**src/rtl/overlap_combine_acc.sv**
```systemverilog
// rtl/overlap_combine_acc.sv - GF(2) overlap combiner with burst XOR accumulation
// Optional input stage register enabled by defining OVERLAP_INREG_EN.
module overlap_combine_acc #(
  parameter int N         = 18,
  parameter int MAX_BEATS = 4,
  parameter int CW        = $clog2(MAX_BEATS + 1)
) (
  input  logic            clk,
  input  logic            rst_n,
  input  logic            clr,
  input  logic            in_valid,
  output logic            in_ready,
  input  logic            in_last,
  input  logic [N-2:0]    b_in1,
  input  logic [N-2:0]    b_in2,
  input  logic [N-2:0]    b_in3,
  input  logic [N-2:0]    b_in4,
  output logic            out_valid,
  input  logic            out_ready,
  output logic [2*N-2:0]  out_data,
  output logic [CW-1:0]   out_beats,
  output logic            out_ovf
);

  localparam int OW = 2*N - 1;

  typedef enum logic [1:0] {IDLE, ACC, HOLD} state_e;

  state_e          state_q, state_d;
  logic [OW-1:0]   comb_c;
  logic [OW-1:0]   acc_q, acc_d;
  logic [CW-1:0]   cnt_q, cnt_d, cnt_inc;
  logic            ovf_q, ovf_d;
  logic            in_fire;
  logic            in_gate;
  logic            beat_v, beat_last, beat_close;
  logic [OW-1:0]   beat_c;

  // Even bits interleave b_in1 with b_in4 shifted by one; odd bits come from b_in2^b_in3.
  always_comb begin
    comb_c         = '0;
    comb_c[0]      = b_in1[0];
    comb_c[2*N-2]  = b_in4[N-2];
    for (int i = 1; i <= N-2; i++) begin
      comb_c[2*i] = b_in1[i] ^ b_in4[i-1];
    end
    for (int i = 0; i <= N-2; i++) begin
      comb_c[2*i+1] = b_in2[i] ^ b_in3[i];
    end
  end

  assign in_fire = in_valid && in_ready;

`ifdef OVERLAP_INREG_EN
  logic            stg_v_q, stg_v_d;
  logic            stg_last_q, stg_last_d;
  logic            stg_close_q, stg_close_d;
  logic [OW-1:0]   stg_c_q, stg_c_d;
  logic [CW-1:0]   in_cnt_q, in_cnt_d, in_cnt_inc;

  assign in_cnt_inc = in_cnt_q + CW'(1);

  // Input-side beat count lets the stage know it holds the burst-closing beat.
  always_comb begin
    stg_v_d     = in_fire;
    stg_c_d     = in_fire ? comb_c : stg_c_q;
    stg_last_d  = in_fire ? in_last : stg_last_q;
    stg_close_d = in_fire ? (in_last || (in_cnt_inc == CW'(MAX_BEATS))) : stg_close_q;
    in_cnt_d    = in_cnt_q;
    if (in_fire) begin
      in_cnt_d = stg_close_d ? '0 : in_cnt_inc;
    end
    if (clr) begin
      stg_v_d     = 1'b0;
      stg_close_d = 1'b0;
      in_cnt_d    = '0;
    end
  end

  always_ff @(posedge clk or negedge rst_n) begin
    if (!rst_n) begin
      stg_v_q     <= 1'b0;
      stg_c_q     <= '0;
      stg_last_q  <= 1'b0;
      stg_close_q <= 1'b0;
      in_cnt_q    <= '0;
    end else begin
      stg_v_q     <= stg_v_d;
      stg_c_q     <= stg_c_d;
      stg_last_q  <= stg_last_d;
      stg_close_q <= stg_close_d;
      in_cnt_q    <= in_cnt_d;
    end
  end

  assign beat_v    = stg_v_q;
  assign beat_c    = stg_c_q;
  assign beat_last = stg_last_q;
  assign in_gate   = !(stg_v_q && stg_close_q);
`else
  assign beat_v    = in_fire;
  assign beat_c    = comb_c;
  assign beat_last = in_last;
  assign in_gate   = 1'b1;
`endif

  // cnt_q is zero in IDLE, so IDLE and ACC share the same update.
  assign cnt_inc    = cnt_q + CW'(1);
  assign beat_close = beat_last || (cnt_inc == CW'(MAX_BEATS));

  always_ff @(posedge clk or negedge rst_n) begin
    if (!rst_n) begin
      state_q <= IDLE;
    end else begin
      state_q <= state_d;
    end
  end

  always_comb begin
    state_d = state_q;
    if (clr) begin
      state_d = IDLE;
    end else begin
      case (state_q)
        IDLE, ACC: if (beat_v) state_d = beat_close ? HOLD : ACC;
        HOLD:      if (out_ready) state_d = IDLE;
        default:   state_d = IDLE;
      endcase
    end
  end

  always_comb begin
    out_valid = (state_q == HOLD);
    in_ready  = (state_q != HOLD) && in_gate;
  end

  always_comb begin
    acc_d = acc_q;
    cnt_d = cnt_q;
    ovf_d = ovf_q;
    if (clr) begin
      acc_d = '0;
      cnt_d = '0;
      ovf_d = 1'b0;
    end else if (state_q != HOLD && beat_v) begin
      acc_d = acc_q ^ beat_c;
      cnt_d = cnt_inc;
      ovf_d = beat_close && !beat_last;
    end else if (state_q == HOLD && out_ready) begin
      acc_d = '0;
      cnt_d = '0;
      ovf_d = 1'b0;
    end
  end

  always_ff @(posedge clk or negedge rst_n) begin
    if (!rst_n) begin
      acc_q <= '0;
      cnt_q <= '0;
      ovf_q <= 1'b0;
    end else begin
      acc_q <= acc_d;
      cnt_q <= cnt_d;
      ovf_q <= ovf_d;
    end
  end

  assign out_data  = acc_q;
  assign out_beats = cnt_q;
  assign out_ovf   = ovf_q;

endmodule

```
**config.mk**
```make
export PLATFORM = asap7
export DESIGN_NAME = overlap_combine_acc
export DESIGN_NICKNAME = d
export VERILOG_FILES = /design/src/rtl/overlap_combine_acc.sv
export SDC_FILE = /design/constraint.sdc
export NUM_CORES = 1
export LEC_CHECK = 0
export ABC_CLOCK_PERIOD_IN_PS = 200
export BUFFER_PORTS_ARGS = -buffer_cell BUFx2_ASAP7_75t_R
export CAP_MARGIN = 15
export CELL_PAD_IN_SITES_DETAIL_PLACEMENT = 1
export CELL_PAD_IN_SITES_GLOBAL_PLACEMENT = 1
export CORE_MARGIN = 2
export CORE_UTILIZATION = 40
export CORNER = BC
export CTS_CLUSTER_SIZE = 20
export DETAILED_ROUTE_END_ITERATION = 10
export PLACE_DENSITY = 0.84
export SYNTH_ARGS = -nofsm -noshare
export SYNTH_HDL_FRONTEND = slang
export SYNTH_SLANG_ARGS = --single-unit
```
**constraint.sdc**
```tcl
# times in ps, capacitances in fF
create_clock -name clk -period 200 [get_ports clk]
set_input_delay 60 -clock clk [delete_from_list [all_inputs] [get_ports clk]]
set_output_delay 60 -clock clk [all_outputs]
set_load 3 [all_outputs]
```
### After elaboration in Yosys (flattened, before gate mapping)

Index checks and enable logic that the tools add are counted.

* flip-flop bits (word level): 41
* input port bits: 74

* add/subtract/negate cells: 1
* equal/unequal tests: 6
* mux-type cells: 14
* bitwise gates (word level): 34
* reduce and logical (&&, ||, !) cells: 10

Operators with widths (number)
* 35-bit 2-to-1 mux: 3
* 35-bit bitwise XOR: 1
* 1-bit bitwise XOR: 33
* 3-bit 2-to-1 mux: 3
* 2-bit 2-to-1 mux: 4
* 1-bit logical AND: 4
* 2-bit one-hot mux with 2 select lines: 1
* 3-bit by 1-bit adder with 3-bit output (second input constant): 1
* 3-bit equality test (second input constant): 1
* 1-bit 2-to-1 mux: 3
* 3-bit by 2-bit inequality test with 1-bit output (second input constant): 1
* 3-bit inequality test (second input constant): 1
* 3-bit nonzero test: 1
* 2-bit by 1-bit equality test with 1-bit output (second input constant): 1
* 2-bit equality test (second input constant): 1
* 2-bit zero test: 1
* 2-bit inequality test (second input constant): 1
* 2-bit AND reduction: 1
* 2-bit OR reduction: 1
* 1-bit zero test: 1
* 1-bit logical OR: 1

### Logic depth before layout (Yosys ltp)

Gate-level depths: netlist of run 1.

* word-level depth: 7
* depth in mapped cells: 6
* mapped depth without buffers: 4

### Worst setup path before layout of run 1

OpenSTA, ideal clock, no wires.

* path type: input port to flip-flop
* from: input port clr
* to: register cnt_q[1] (netlist: out_beats[1])
* setup time: 14.6 ps
* arrival time: 153.0 ps
* path slack: 32.3 ps
* cell stages on the path: 5
* buffers on the path: 1
* cells stage by stage: INVx1 > OA31x2 > OA21x2 > BUFx6f > OA21x2

* cells in the longest elaborated chain, start to end: 1
* elaborated cells between the ends (all ways): 2

Ends and longest elaborated chain
* start, declared: RTL line 10 `input logic clr,`
* 3-bit nonzero test (no line) / 3-bit 2-to-1 mux (equally long branches)
* end signal, assigned: RTL line 163 `cnt_q <= cnt_d;`
* end, declared: RTL line 32 `logic [CW-1:0] cnt_q, cnt_d, cnt_inc;`

Several ways; a longest one is shown, not always the timed one.
A chain may end at the register's enable or synchronous reset.

### Final worst setup path of run 1

* from: register state_q[0]
* to: output port in_ready

* cells in the longest elaborated chain, start to end: 1

Ends and longest elaborated chain
* start, declared: RTL line 29 `state_e state_q, state_d;`
* start signal, assigned: RTL line 115 `state_q <= state_d;`
* 2-bit inequality test: RTL line 134 `in_ready = (state_q != HOLD) && in_gate;`
* end, declared: RTL line 12 `output logic in_ready,`

Every way passes these cells.

==> impl_results.md, run 1 <==
* M3 WL at ~460 um
* Final min period at just under 200 ps
* DP Wirelength at roughly 850 um
* Row cnt at 36
* Required @ worst endpoint at between 100 and 150 ps
* HP Class: input port to asynchronous set/reset pin
* VDD IR-drop max at 6770 uV
* GRT Resource Usage Total at 6.16%
* Area grow syn2layout at 30.9%
* # Max-Cap Violations at 0
* Vias in the first global route at about 3,100
* Fin. Hold Viols at 0
* RR Endpoint: out_data[0]
* Fin crit share at a little over nine tenths
* CTS buffer count at 5
* WP data arrival at 136 ps
* DIE AREA at approximately 200 um^2
* CP Max Fanout at 3
* H-tree levels at 2
* Slack of the worst reg-to-reg path at approximately 11 ps
* Critical Path Sink Type: output port
* Fmax at about 5100 MHz
* Fin Setup TNS at 0 ps
* Fin util at about 55%
* Final wirelength at approximately 1.0 mm
* Startpoint Class: flip-flop
* Setup CP Type: flip-flop to output port
* Mean post-synth cell area at roughly 0.15 um^2
* DR WL/cell at between 1.5 and 2 um
* Cells after synthesis at 279
* First-pass GRT wire length at about 1.6 mm
* Clk pin slew, worst setup/hold paths at between 20 and 30 ps
* Worst Max-Slew Pin Slew at ~49 ps
* FF-to-FF path depth at 6
* Iteration-0 DRC Markers at 68
* Slew HR at between 80% and 90%
* RSZ-0062 raised after global routing: no
* Initial Utilization at a little over two fifths
* CP top delay family: flip-flops
* 1st-pass router iterations at 4
* Static Leak at between 0.02 and 0.03 uW
* Routed Antenna Nets at 0
* CTS Sinks at 41
* Pin count of the biggest net entering global routing at 33
* Status: completed
* Power Density at ~24,000 nW/um^2
* Worst skew pair latency at between 30 and 40 ps
* Sequential share of the synthesized area at roughly two fifths
* Root Driver: BUFx2
* Overflow left after global routing at 0
* Wl on M2 at ~350 um
* GPL Wtd Cong at 0.521
* Buf+Inv Stages, Crit Path at 3
* Crit. Startpoint: state_q[0]
* Input/output buffers at 114
* Synth cell types at 20
* Slowest CP cell: DFFASRHQNx1
* IO Count at 115
* DRC Markers at 0
* Setup-failing EPs final at 0
* Fraction of layout cells with a size suffix above 1 at a little under 60%
* Placed cell area at approximately 52 um^2
* Worst flop-to-flop path startpoint: state_q[0]
* Die Span Y at about 14 um
* Post-synthesis register bit count at 41
* Via density at just under 6
* Pins Over Slew Limit at 0
* M4 routed WL at 154 um
* Diodes inserted at 0
* Critical Path, Cell by Cell: INVx3, NOR2x2, INVx2, BUFx3
* Setup Skew at roughly 3.8 ps
* Core area at just under 100 um^2
* Netlist Area Pre-Place at between 40 and 50 um^2
* Slowest stage delay, CP at 52 ps
* Clock Path Buffers at 2
* Final instance area at 53.1 um^2
* DR vias at ~3,000
* Die W at between 10 and 15 um
* NumNets Final at about 510
* CTS tree: built
* Ys Warns at 1
* Hold_buf cts at 0
report_power, final:
group          switching, uW  internal, uW
clock network           94.5          52.8
registers               56.1           375
logic                    301           393
layer usage:
layer	share of wire [%]	GRT usage [%]
M6	0	0
M7	0	0
M5	5.3	1.93
M3	45	12.2
M2	34	11.3
M4	15	4.83
worst reg2reg max path, stage by stage (launching register included):
cell and delay [ps]:
DFFASRHQNx1 52, INVx3 12, BUFx3 23, OA211x2 27, BUFx6f 19, AO21x1 28, OA21x2 16
cell families after synthesis:
| logic type | Yosys count | share of synthesized area, % |
|---|---|---|
| buffers and inverters | 59 | 8.55 |
| flip-flops | 41 | 38.3 |
| AND/OR/NAND/NOR | 21 | 4.74 |
| other | 1 | 0.108 |
| XOR/XNOR | 66 | 26.1 |
| AO/OA/AOI/OAI | 91 | 22.2 |
worst max path at each step:
| stage | to | slack (ps) | cells past startpoint |
|---|---|---|---|
| 6_report | in_ready | 4 | 4 |
| 5_1_grt | in_ready | 0.4 | 4 |
| 4_1_cts | in_ready | 0.5 | 4 |
| 3_5_place_dp | out_beats[2] | 16 | 6 |
| 2_1_floorplan | out_beats[1] | 32 | 5 |
| 3_3_place_gp | out_beats[2] | 18 | 6 |
metrics by stage:
stage	cells	total power (uW)	hold slack [ps]	setup WS, ps
2_1_floorplan	319	944	43.1	32.3
3_3_place_gp	500	1120	47.8	17.9
3_5_place_dp	500	1140	49.3	16.3
4_1_cts	511	1290	19.8	0.483
5_1_grt	512	1320	18.2	0.386
6_report	512	1270	20.1	4.28
Yosys cell counts, drive strengths merged:
library cell	count	area share (%)
AO21	49	11
INV	47	5.1
DFFASRHQN	41	38
XNOR2	33	13
XOR2	33	13
OA21	25	6.3
AND2	15	3.2
OA211	14	4.0
BUF	12	3.4
AND4	2	0.50
NAND2	2	0.43
NOR2	2	0.57
OA31	2	1.1
AO32	1	0.29
TIEHI	1	0.11
repair_timing:
action | 4_1_cts | 5_1_grt
gates resized for setup | 1 | 1
setup buffers | 3 | 1
hold endpoints to repair | 0 | 0
endpoints found under the setup margin | 2 | 1
layout by cell type (no fill, tap or decap):
cell,n
DFFASRHQNx1,41
AO21x1,49
BUFx2,121
OA21x2,25
XOR2x2,33
OA31x2,2
AND4x1,2
AO32x1,1
NAND2x1,2
TIEHIx1,41
BUFx6f,3
INVx3,1
XNOR2x2,33
INVx1,45
AND2x2,15
NOR2x1,1
INVx2,1
OA211x2,14
BUFx3,9
NOR2x2,1
final cells by class:
type / instances / area, um^2
flip-flops and latches: 41 / 15.5
fillers: 734 / 44.0
tie cells: 41 / 1.79
multi-input cells: 178 / 21.5
repair buffers: 125 / 9.46
clock buffers: 8 / 0.583
well taps: 72 / 2.10
inverters: 47 / 2.10
state kept, by name (all words and copies together) (netlist names):
| name | flops |
|---|---|
| out_beats | 3 |
| out_data | 35 |
| out_ovf | 1 |
| state_q | 2 |
Power figures use the tool's default switching activity.
==> run 2, diff against run 1 <==
CTS_BUF_LIST = BUFx16f_ASAP7_75t_R   (was not set)
==> impl_results.md, run 2 (synthesis gave the netlist of run 1 again) <==
* Root Driver: BUFx16f
* Critical Path Sink Type: output port
* Slowest stage delay, CP at 59 ps (+6 ps)
* Critical Path, Cell by Cell: NOR2x2, INVx1, BUFx2
* Area grow syn2layout at 33.0%
* Worst skew pair latency at 31 ps (-8 ps)
* Hold_buf cts at 0 (unchanged)
* Most frequent cells in the layout: BUFx2, INVx1, AO21x1
* Pre-CTS setup slack at 16.3 ps (unchanged)
* Final instance count without filler cells at 509 (-0.59%)
* Worst Max-Slew Pin Slew at 49.8 ps (+1.28 ps)
* WP data arrival at 136 ps (about the same)
* Setup-failing EPs final at 0 (unchanged)
* Setup Skew at 2.50 ps (-1.33 ps)
* Fillers at 733 (-0.14%)
* Most common cell after layout, fill and taps aside: BUFx2
* Static Leak at 0.0303 uW (+3.2%)
* CP top delay family: flip-flops
* Core area at 97.1 um^2 (unchanged)
* Input/output buffers at 114 (unchanged)
* CTS tree: built
* Status: completed
* Initial Utilization at 41.8% (unchanged)
* Die W at 14.1 um (unchanged)
* # Max-Cap Violations at 0 (unchanged)
* Row cnt at 36 (unchanged)
* Iteration-0 DRC Markers at 64 (-5.9%)
* Required @ worst endpoint at 140 ps (about the same)
* Clock Path Buffers at 2 (unchanged)
* Via density at 5.90 (-0.14%)
* Vias in the first global route at 3,120 (-0.64%)
* HP Class: input port to asynchronous set/reset pin
* Max reg flops at 35 (unchanged)
* VDD IR-drop max at 7980 uV (+18%)
* Clk pin slew, worst setup/hold paths at 8 ps (-18 ps)
* RSZ-0062 raised after global routing: no
* Setup CP Type: flip-flop to output port
* Fin. Hold Viols at 0 (unchanged)
* Fin crit share at 98.0% (+0.19 points)
* Fraction of layout cells with a size suffix above 1 at 57.4% (-1.2 points)
* Slowest CP cell: DFFASRHQNx1
* GPL Wtd Cong at 0.521 (unchanged)
* CTS Sinks at 41 (unchanged)
* 1st-pass router iterations at 4 (unchanged)
* H-tree levels at 2 (unchanged)
* Fin util at 55.6% (+0.89 points)
* CP Max Fanout at 6 (+3)
* Final min period at 196 ps (+0.376 ps)
* Fin Setup TNS at 0 ps (unchanged)
* Startpoint Class: flip-flop
* Cell Count Post-Placement at 500 (unchanged)
* DP Wirelength at 855 um (unchanged)
* Overflow left after global routing at 0 (unchanged)
* NumNets Final at 510 (-0.58%)
* GRT Resource Usage Total at 6.09% (-0.066 points)
* First-pass GRT wire length at 1.56 mm (-0.89%)
* Pins Over Slew Limit at 0 (unchanged)
* Buf+Inv Stages, Crit Path at 2 (-1)
* Final wirelength at 1.01 mm (-0.88%)
* Diodes inserted at 0 (unchanged)
* Final WS setup at 3.91 ps (-0.376 ps)
* DR vias at 3,005 (-0.73%)
* CTS buffer count at 5 (unchanged)
* DRC Markers at 0 (unchanged)
* Power Density at 27,400 nW/um^2 (+14%)
* Pin count of the biggest net entering global routing at 33 (unchanged)
* Slack of the worst reg-to-reg path at 12 ps (about the same)
* Slew HR at 84.4% (-0.40 points)
* Routed Antenna Nets at 0 (unchanged)
* Die Span Y at 14.1 um (unchanged)
* Total Power at 1480 uW (+16%)
* DIE AREA at 198 um^2 (unchanged)
* Fmax at 5100 MHz (-0.19%)
* DR WL/cell at 1.99 um (-0.30%)
* IO Count at 115 (unchanged)
## run 2: cell types whose count changed in the layout (fill, tap and decap cells not counted), sizes merged
cell,before,now
INV,47,50
BUF,133,127
## run 2: metal layers
layer | vias to the layer above | routed length, um | global-route usage (%)
M4 | 53 | 154 | 4.63
M5 | 0 | 53 | 2.03
M7 | - | 0 | 0
M3 | 199 | 458 | 12.0
M1 | 1162 | - | -
M6 | 0 | 0 | 0
M2 | 1591 | 345 | 11.3
## run 2: area by class of cell
| class | count | area, um^2 | share of cell area (%) |
|---|---|---|---|
| multi-input combinational | 178 | 21.5 | 39.9 |
| sequential | 41 | 15.5 | 28.8 |
| timing repair buffer | 122 | 9.19 | 17.0 |
| tap | 72 | 2.10 | 3.89 |
| inverter | 47 | 2.08 | 3.86 |
| tie | 41 | 1.79 | 3.32 |
| clock buffer | 5 | 1.60 | 2.97 |
| clock inverter | 3 | 0.131 | 0.243 |
## run 2: repair_timing
item | CTS | global route
endpoints found under the setup margin | 2 | 0
setup buffers | 1 | 0
resized for setup | 0 | 0
## run 2: path summary, 6_finish.rpt
kind,depth (start not counted),endpoint,startpoint
worst min register to register,2,out_ovf,out_ovf
worst max-delay path,3,in_ready,state_q[1]
min in group clk,3,state_q[0],clr
max in group asynchronous,2,out_data[27],rst_n
worst max register to register,6,out_data[0],state_q[0]
worst min-delay path,1,out_data[2],rst_n
## run 2: stage by stage
step                      cell area (um^2)  hold slack [ps]
final                                 54.0             31.7
after global routing                  54.0             31.9
after CTS                             54.0             32.0
after detailed placement              52.2             49.3
after global placement                52.2             47.8
after floorplan                       42.3             43.1
## run 2: where the power goes
part	switching, uW	internal, uW
logic	300	391
registers	56.7	379
clock network	119	231
## run 2: worst reg2reg max path, stage by stage (launching register included)
cell and delay [ps]:
DFFASRHQNx1 49, INVx3 12, BUFx3 23, OA211x2 27
BUFx6f 19, AO21x1 28, OA21x2 16
==> run 3, diff against run 2 <==
CORE_UTILIZATION = 35   (was 40)
PLACE_DENSITY = 0.75   (was 0.84)
==> impl_results.md, run 3 (synthesis gave the netlist of run 1 again) <==
* DIE AREA at 218 um^2 (+10%)
* NumNets Final at 513 (+0.59%)
* Fin crit share at 97.0% (-1.1 points)
* Area grow syn2layout at 34.2%
* Root Driver: BUFx16f
* Initial Utilization at 36.1% (-5.7 points)
* Cts repair resizes at 0 (unchanged)
* Most common cell after layout, fill and taps aside: BUFx2
* CTS Sinks at 41 (unchanged)
* Fraction of layout cells with a size suffix above 1 at 58.2% (+0.74 points)
* Slew HR at 80.6% (-3.8 points)
* Via density at 5.83 (-1.2%)
* # Max-Cap Violations at 0 (unchanged)
* Status: completed
* Final instance area at 54.5 um^2 (+0.89%)
* Fin util at 48.4% (-7.2 points)
* Slowest stage delay, CP at 48 ps (-11 ps)
* CTS buffer count at 5 (unchanged)
* Setup Skew at 2.53 ps (+0.0301 ps)
* GRT Resource Usage Total at 5.45% (-0.64 points)
* Final WS setup at 6.01 ps (+2.11 ps)
* RR Endpoint: out_data[20]
* Vias in the first global route at 3,032 (-2.8%)
* Worst skew pair latency at 32 ps (about the same)
* WP data arrival at 211 ps (+75 ps)
* Pins Over Slew Limit at 0 (unchanged)
* Critical Path, Cell by Cell: INVx3, BUFx3, OA211x2, BUFx6f, AO21x1, OA21x2
* RSZ-0062 raised after global routing: no
* Wl on M2 at 373 um (+8.1%)
* H-tree levels at 2 (unchanged)
* Most frequent cells in the layout: BUFx2, AO21x1, INVx1
* Row cnt at 39 (+8.3%)
* Final min period at 194 ps (-2.11 ps)
* Max reg flops at 35 (unchanged)
* Worst Max-Slew Pin Slew at 62.0 ps (+12.2 ps)
* Hold_buf cts at 0 (unchanged)
* Fin Setup TNS at 0 ps (unchanged)
* Clk pin slew, worst setup/hold paths at 8 ps (about the same)
* CP Max Fanout at 28 (+22)
* Final wirelength at 997 um (-1.4%)
* Pre-CTS setup slack at 13.7 ps (-2.57 ps)
* 1st-pass router iterations at 3 (-1)
* IO Count at 115 (unchanged)
* Core area at 113 um^2 (+16%)
* Clock Path Buffers at 2 (unchanged)
* Worst flop-to-flop path startpoint: state_q[0]
* VDD IR-drop max at 9760 uV (+22%)
* Power Density at 27,300 nW/um^2 (-0.27%)
* Slowest CP cell: DFFASRHQNx1
* M3 WL at 423 um (-7.6%)
* GPL Wtd Cong at 0.531 (+1.8%)
* FF-to-FF path depth at 6 (unchanged)
* Fin. Hold Viols at 0 (unchanged)
* Pin count of the biggest net entering global routing at 29 (-12%)
* Static Leak at 0.0307 uW (+1.3%)
* M4 routed WL at 149 um (-3.2%)
* Setup-failing EPs final at 0 (unchanged)
* Iteration-0 DRC Markers at 55 (-14%)
* DR WL/cell at 1.92 um (-3.1%)
* Placed cell area at 52.3 um^2 (+0.34%)
* Die W at 14.8 um (+4.9%)
* Slack of the worst reg-to-reg path at 6 ps (-6 ps)
* Overflow left after global routing at 0 (unchanged)
* Startpoint Class: flip-flop
* Total Power at 1490 uW (+0.62%)
* HP Class: input port to asynchronous set/reset pin
* DR vias at 3,020 (+0.50%)
* DRC Markers at 0 (unchanged)
* First-pass GRT wire length at 1.53 mm (-1.7%)
* Die Span Y at 14.8 um (+4.9%)
* DP Wirelength at 827 um (-3.2%)
* Fmax at 5150 MHz (+1.1%)
* Required @ worst endpoint at 217 ps (+77 ps)
* Setup CP Type: flip-flop to flip-flop
* Routed Antenna Nets at 0 (unchanged)
* Diodes inserted at 0 (unchanged)
* CTS tree: built
* Input/output buffers at 114 (unchanged)
* Critical Path Sink Type: flip-flop
## run 3: cell count changes in the layout (fill, tap and decap cells not counted), sizes merged
| cell | before | now |
|---|---|---|
| BUF | 127 | 130 |
## run 3: power by group
part | internal [uW] | switching [uW]
Sequential | 379 | 56.2
Combinational | 393 | 297
Clock | 233 | 128
Total | 1000 | 482
## run 3: through the flow
step           hold slack [ps]  instances
6_report                  34.2        518
5_1_grt                   33.2        518
4_1_cts                   34.8        515
3_5_place_dp              48.9        506
3_3_place_gp              48.8        506
2_1_floorplan             43.1        319
## run 3: worst max-delay path by stage
stage	start	end	depth (start not counted)
after floorplan	clr	out_beats[1]	5
after global placement	clr	out_data[5]	6
after detailed placement	clr	out_data[5]	6
after CTS	state_q[1]	in_ready	3
after global routing	state_q[0]	out_beats[2]	6
final	state_q[0]	out_data[20]	6
## run 3: area by class of cell
cell class / instances / area, um^2
Clock buffer: 5 / 1.60
Clock inverter: 3 / 0.175
Fill cell: 767 / 58.1
Inverter: 47 / 2.08
Multi-Input combinational cell: 178 / 21.5
Sequential cell: 41 / 15.5
Tap cell: 78 / 2.27
Tie cell: 41 / 1.79
Timing Repair Buffer: 125 / 9.45
## run 3: what timing repair did
action	4_1_cts	5_1_grt
pin swaps	0	0
setup endpoints to repair	2	2
setup buffers	1	3
## run 3: worst max-delay path, delay by kind of cell (launching register included)
kind                   cells  cell delay [ps]
AO/OA/AOI/OAI              3               63
buffers and inverters      3               52
flip-flops                 1               48
## run 3: metal layers
layer | track usage (%) | vias up
M1 | - | 1168
M2 | 11.2 | 1643
M3 | 10.1 | 160
M4 | 4.00 | 47
M5 | 1.66 | 2
M6 | 0 | 0
M7 | 0 | -
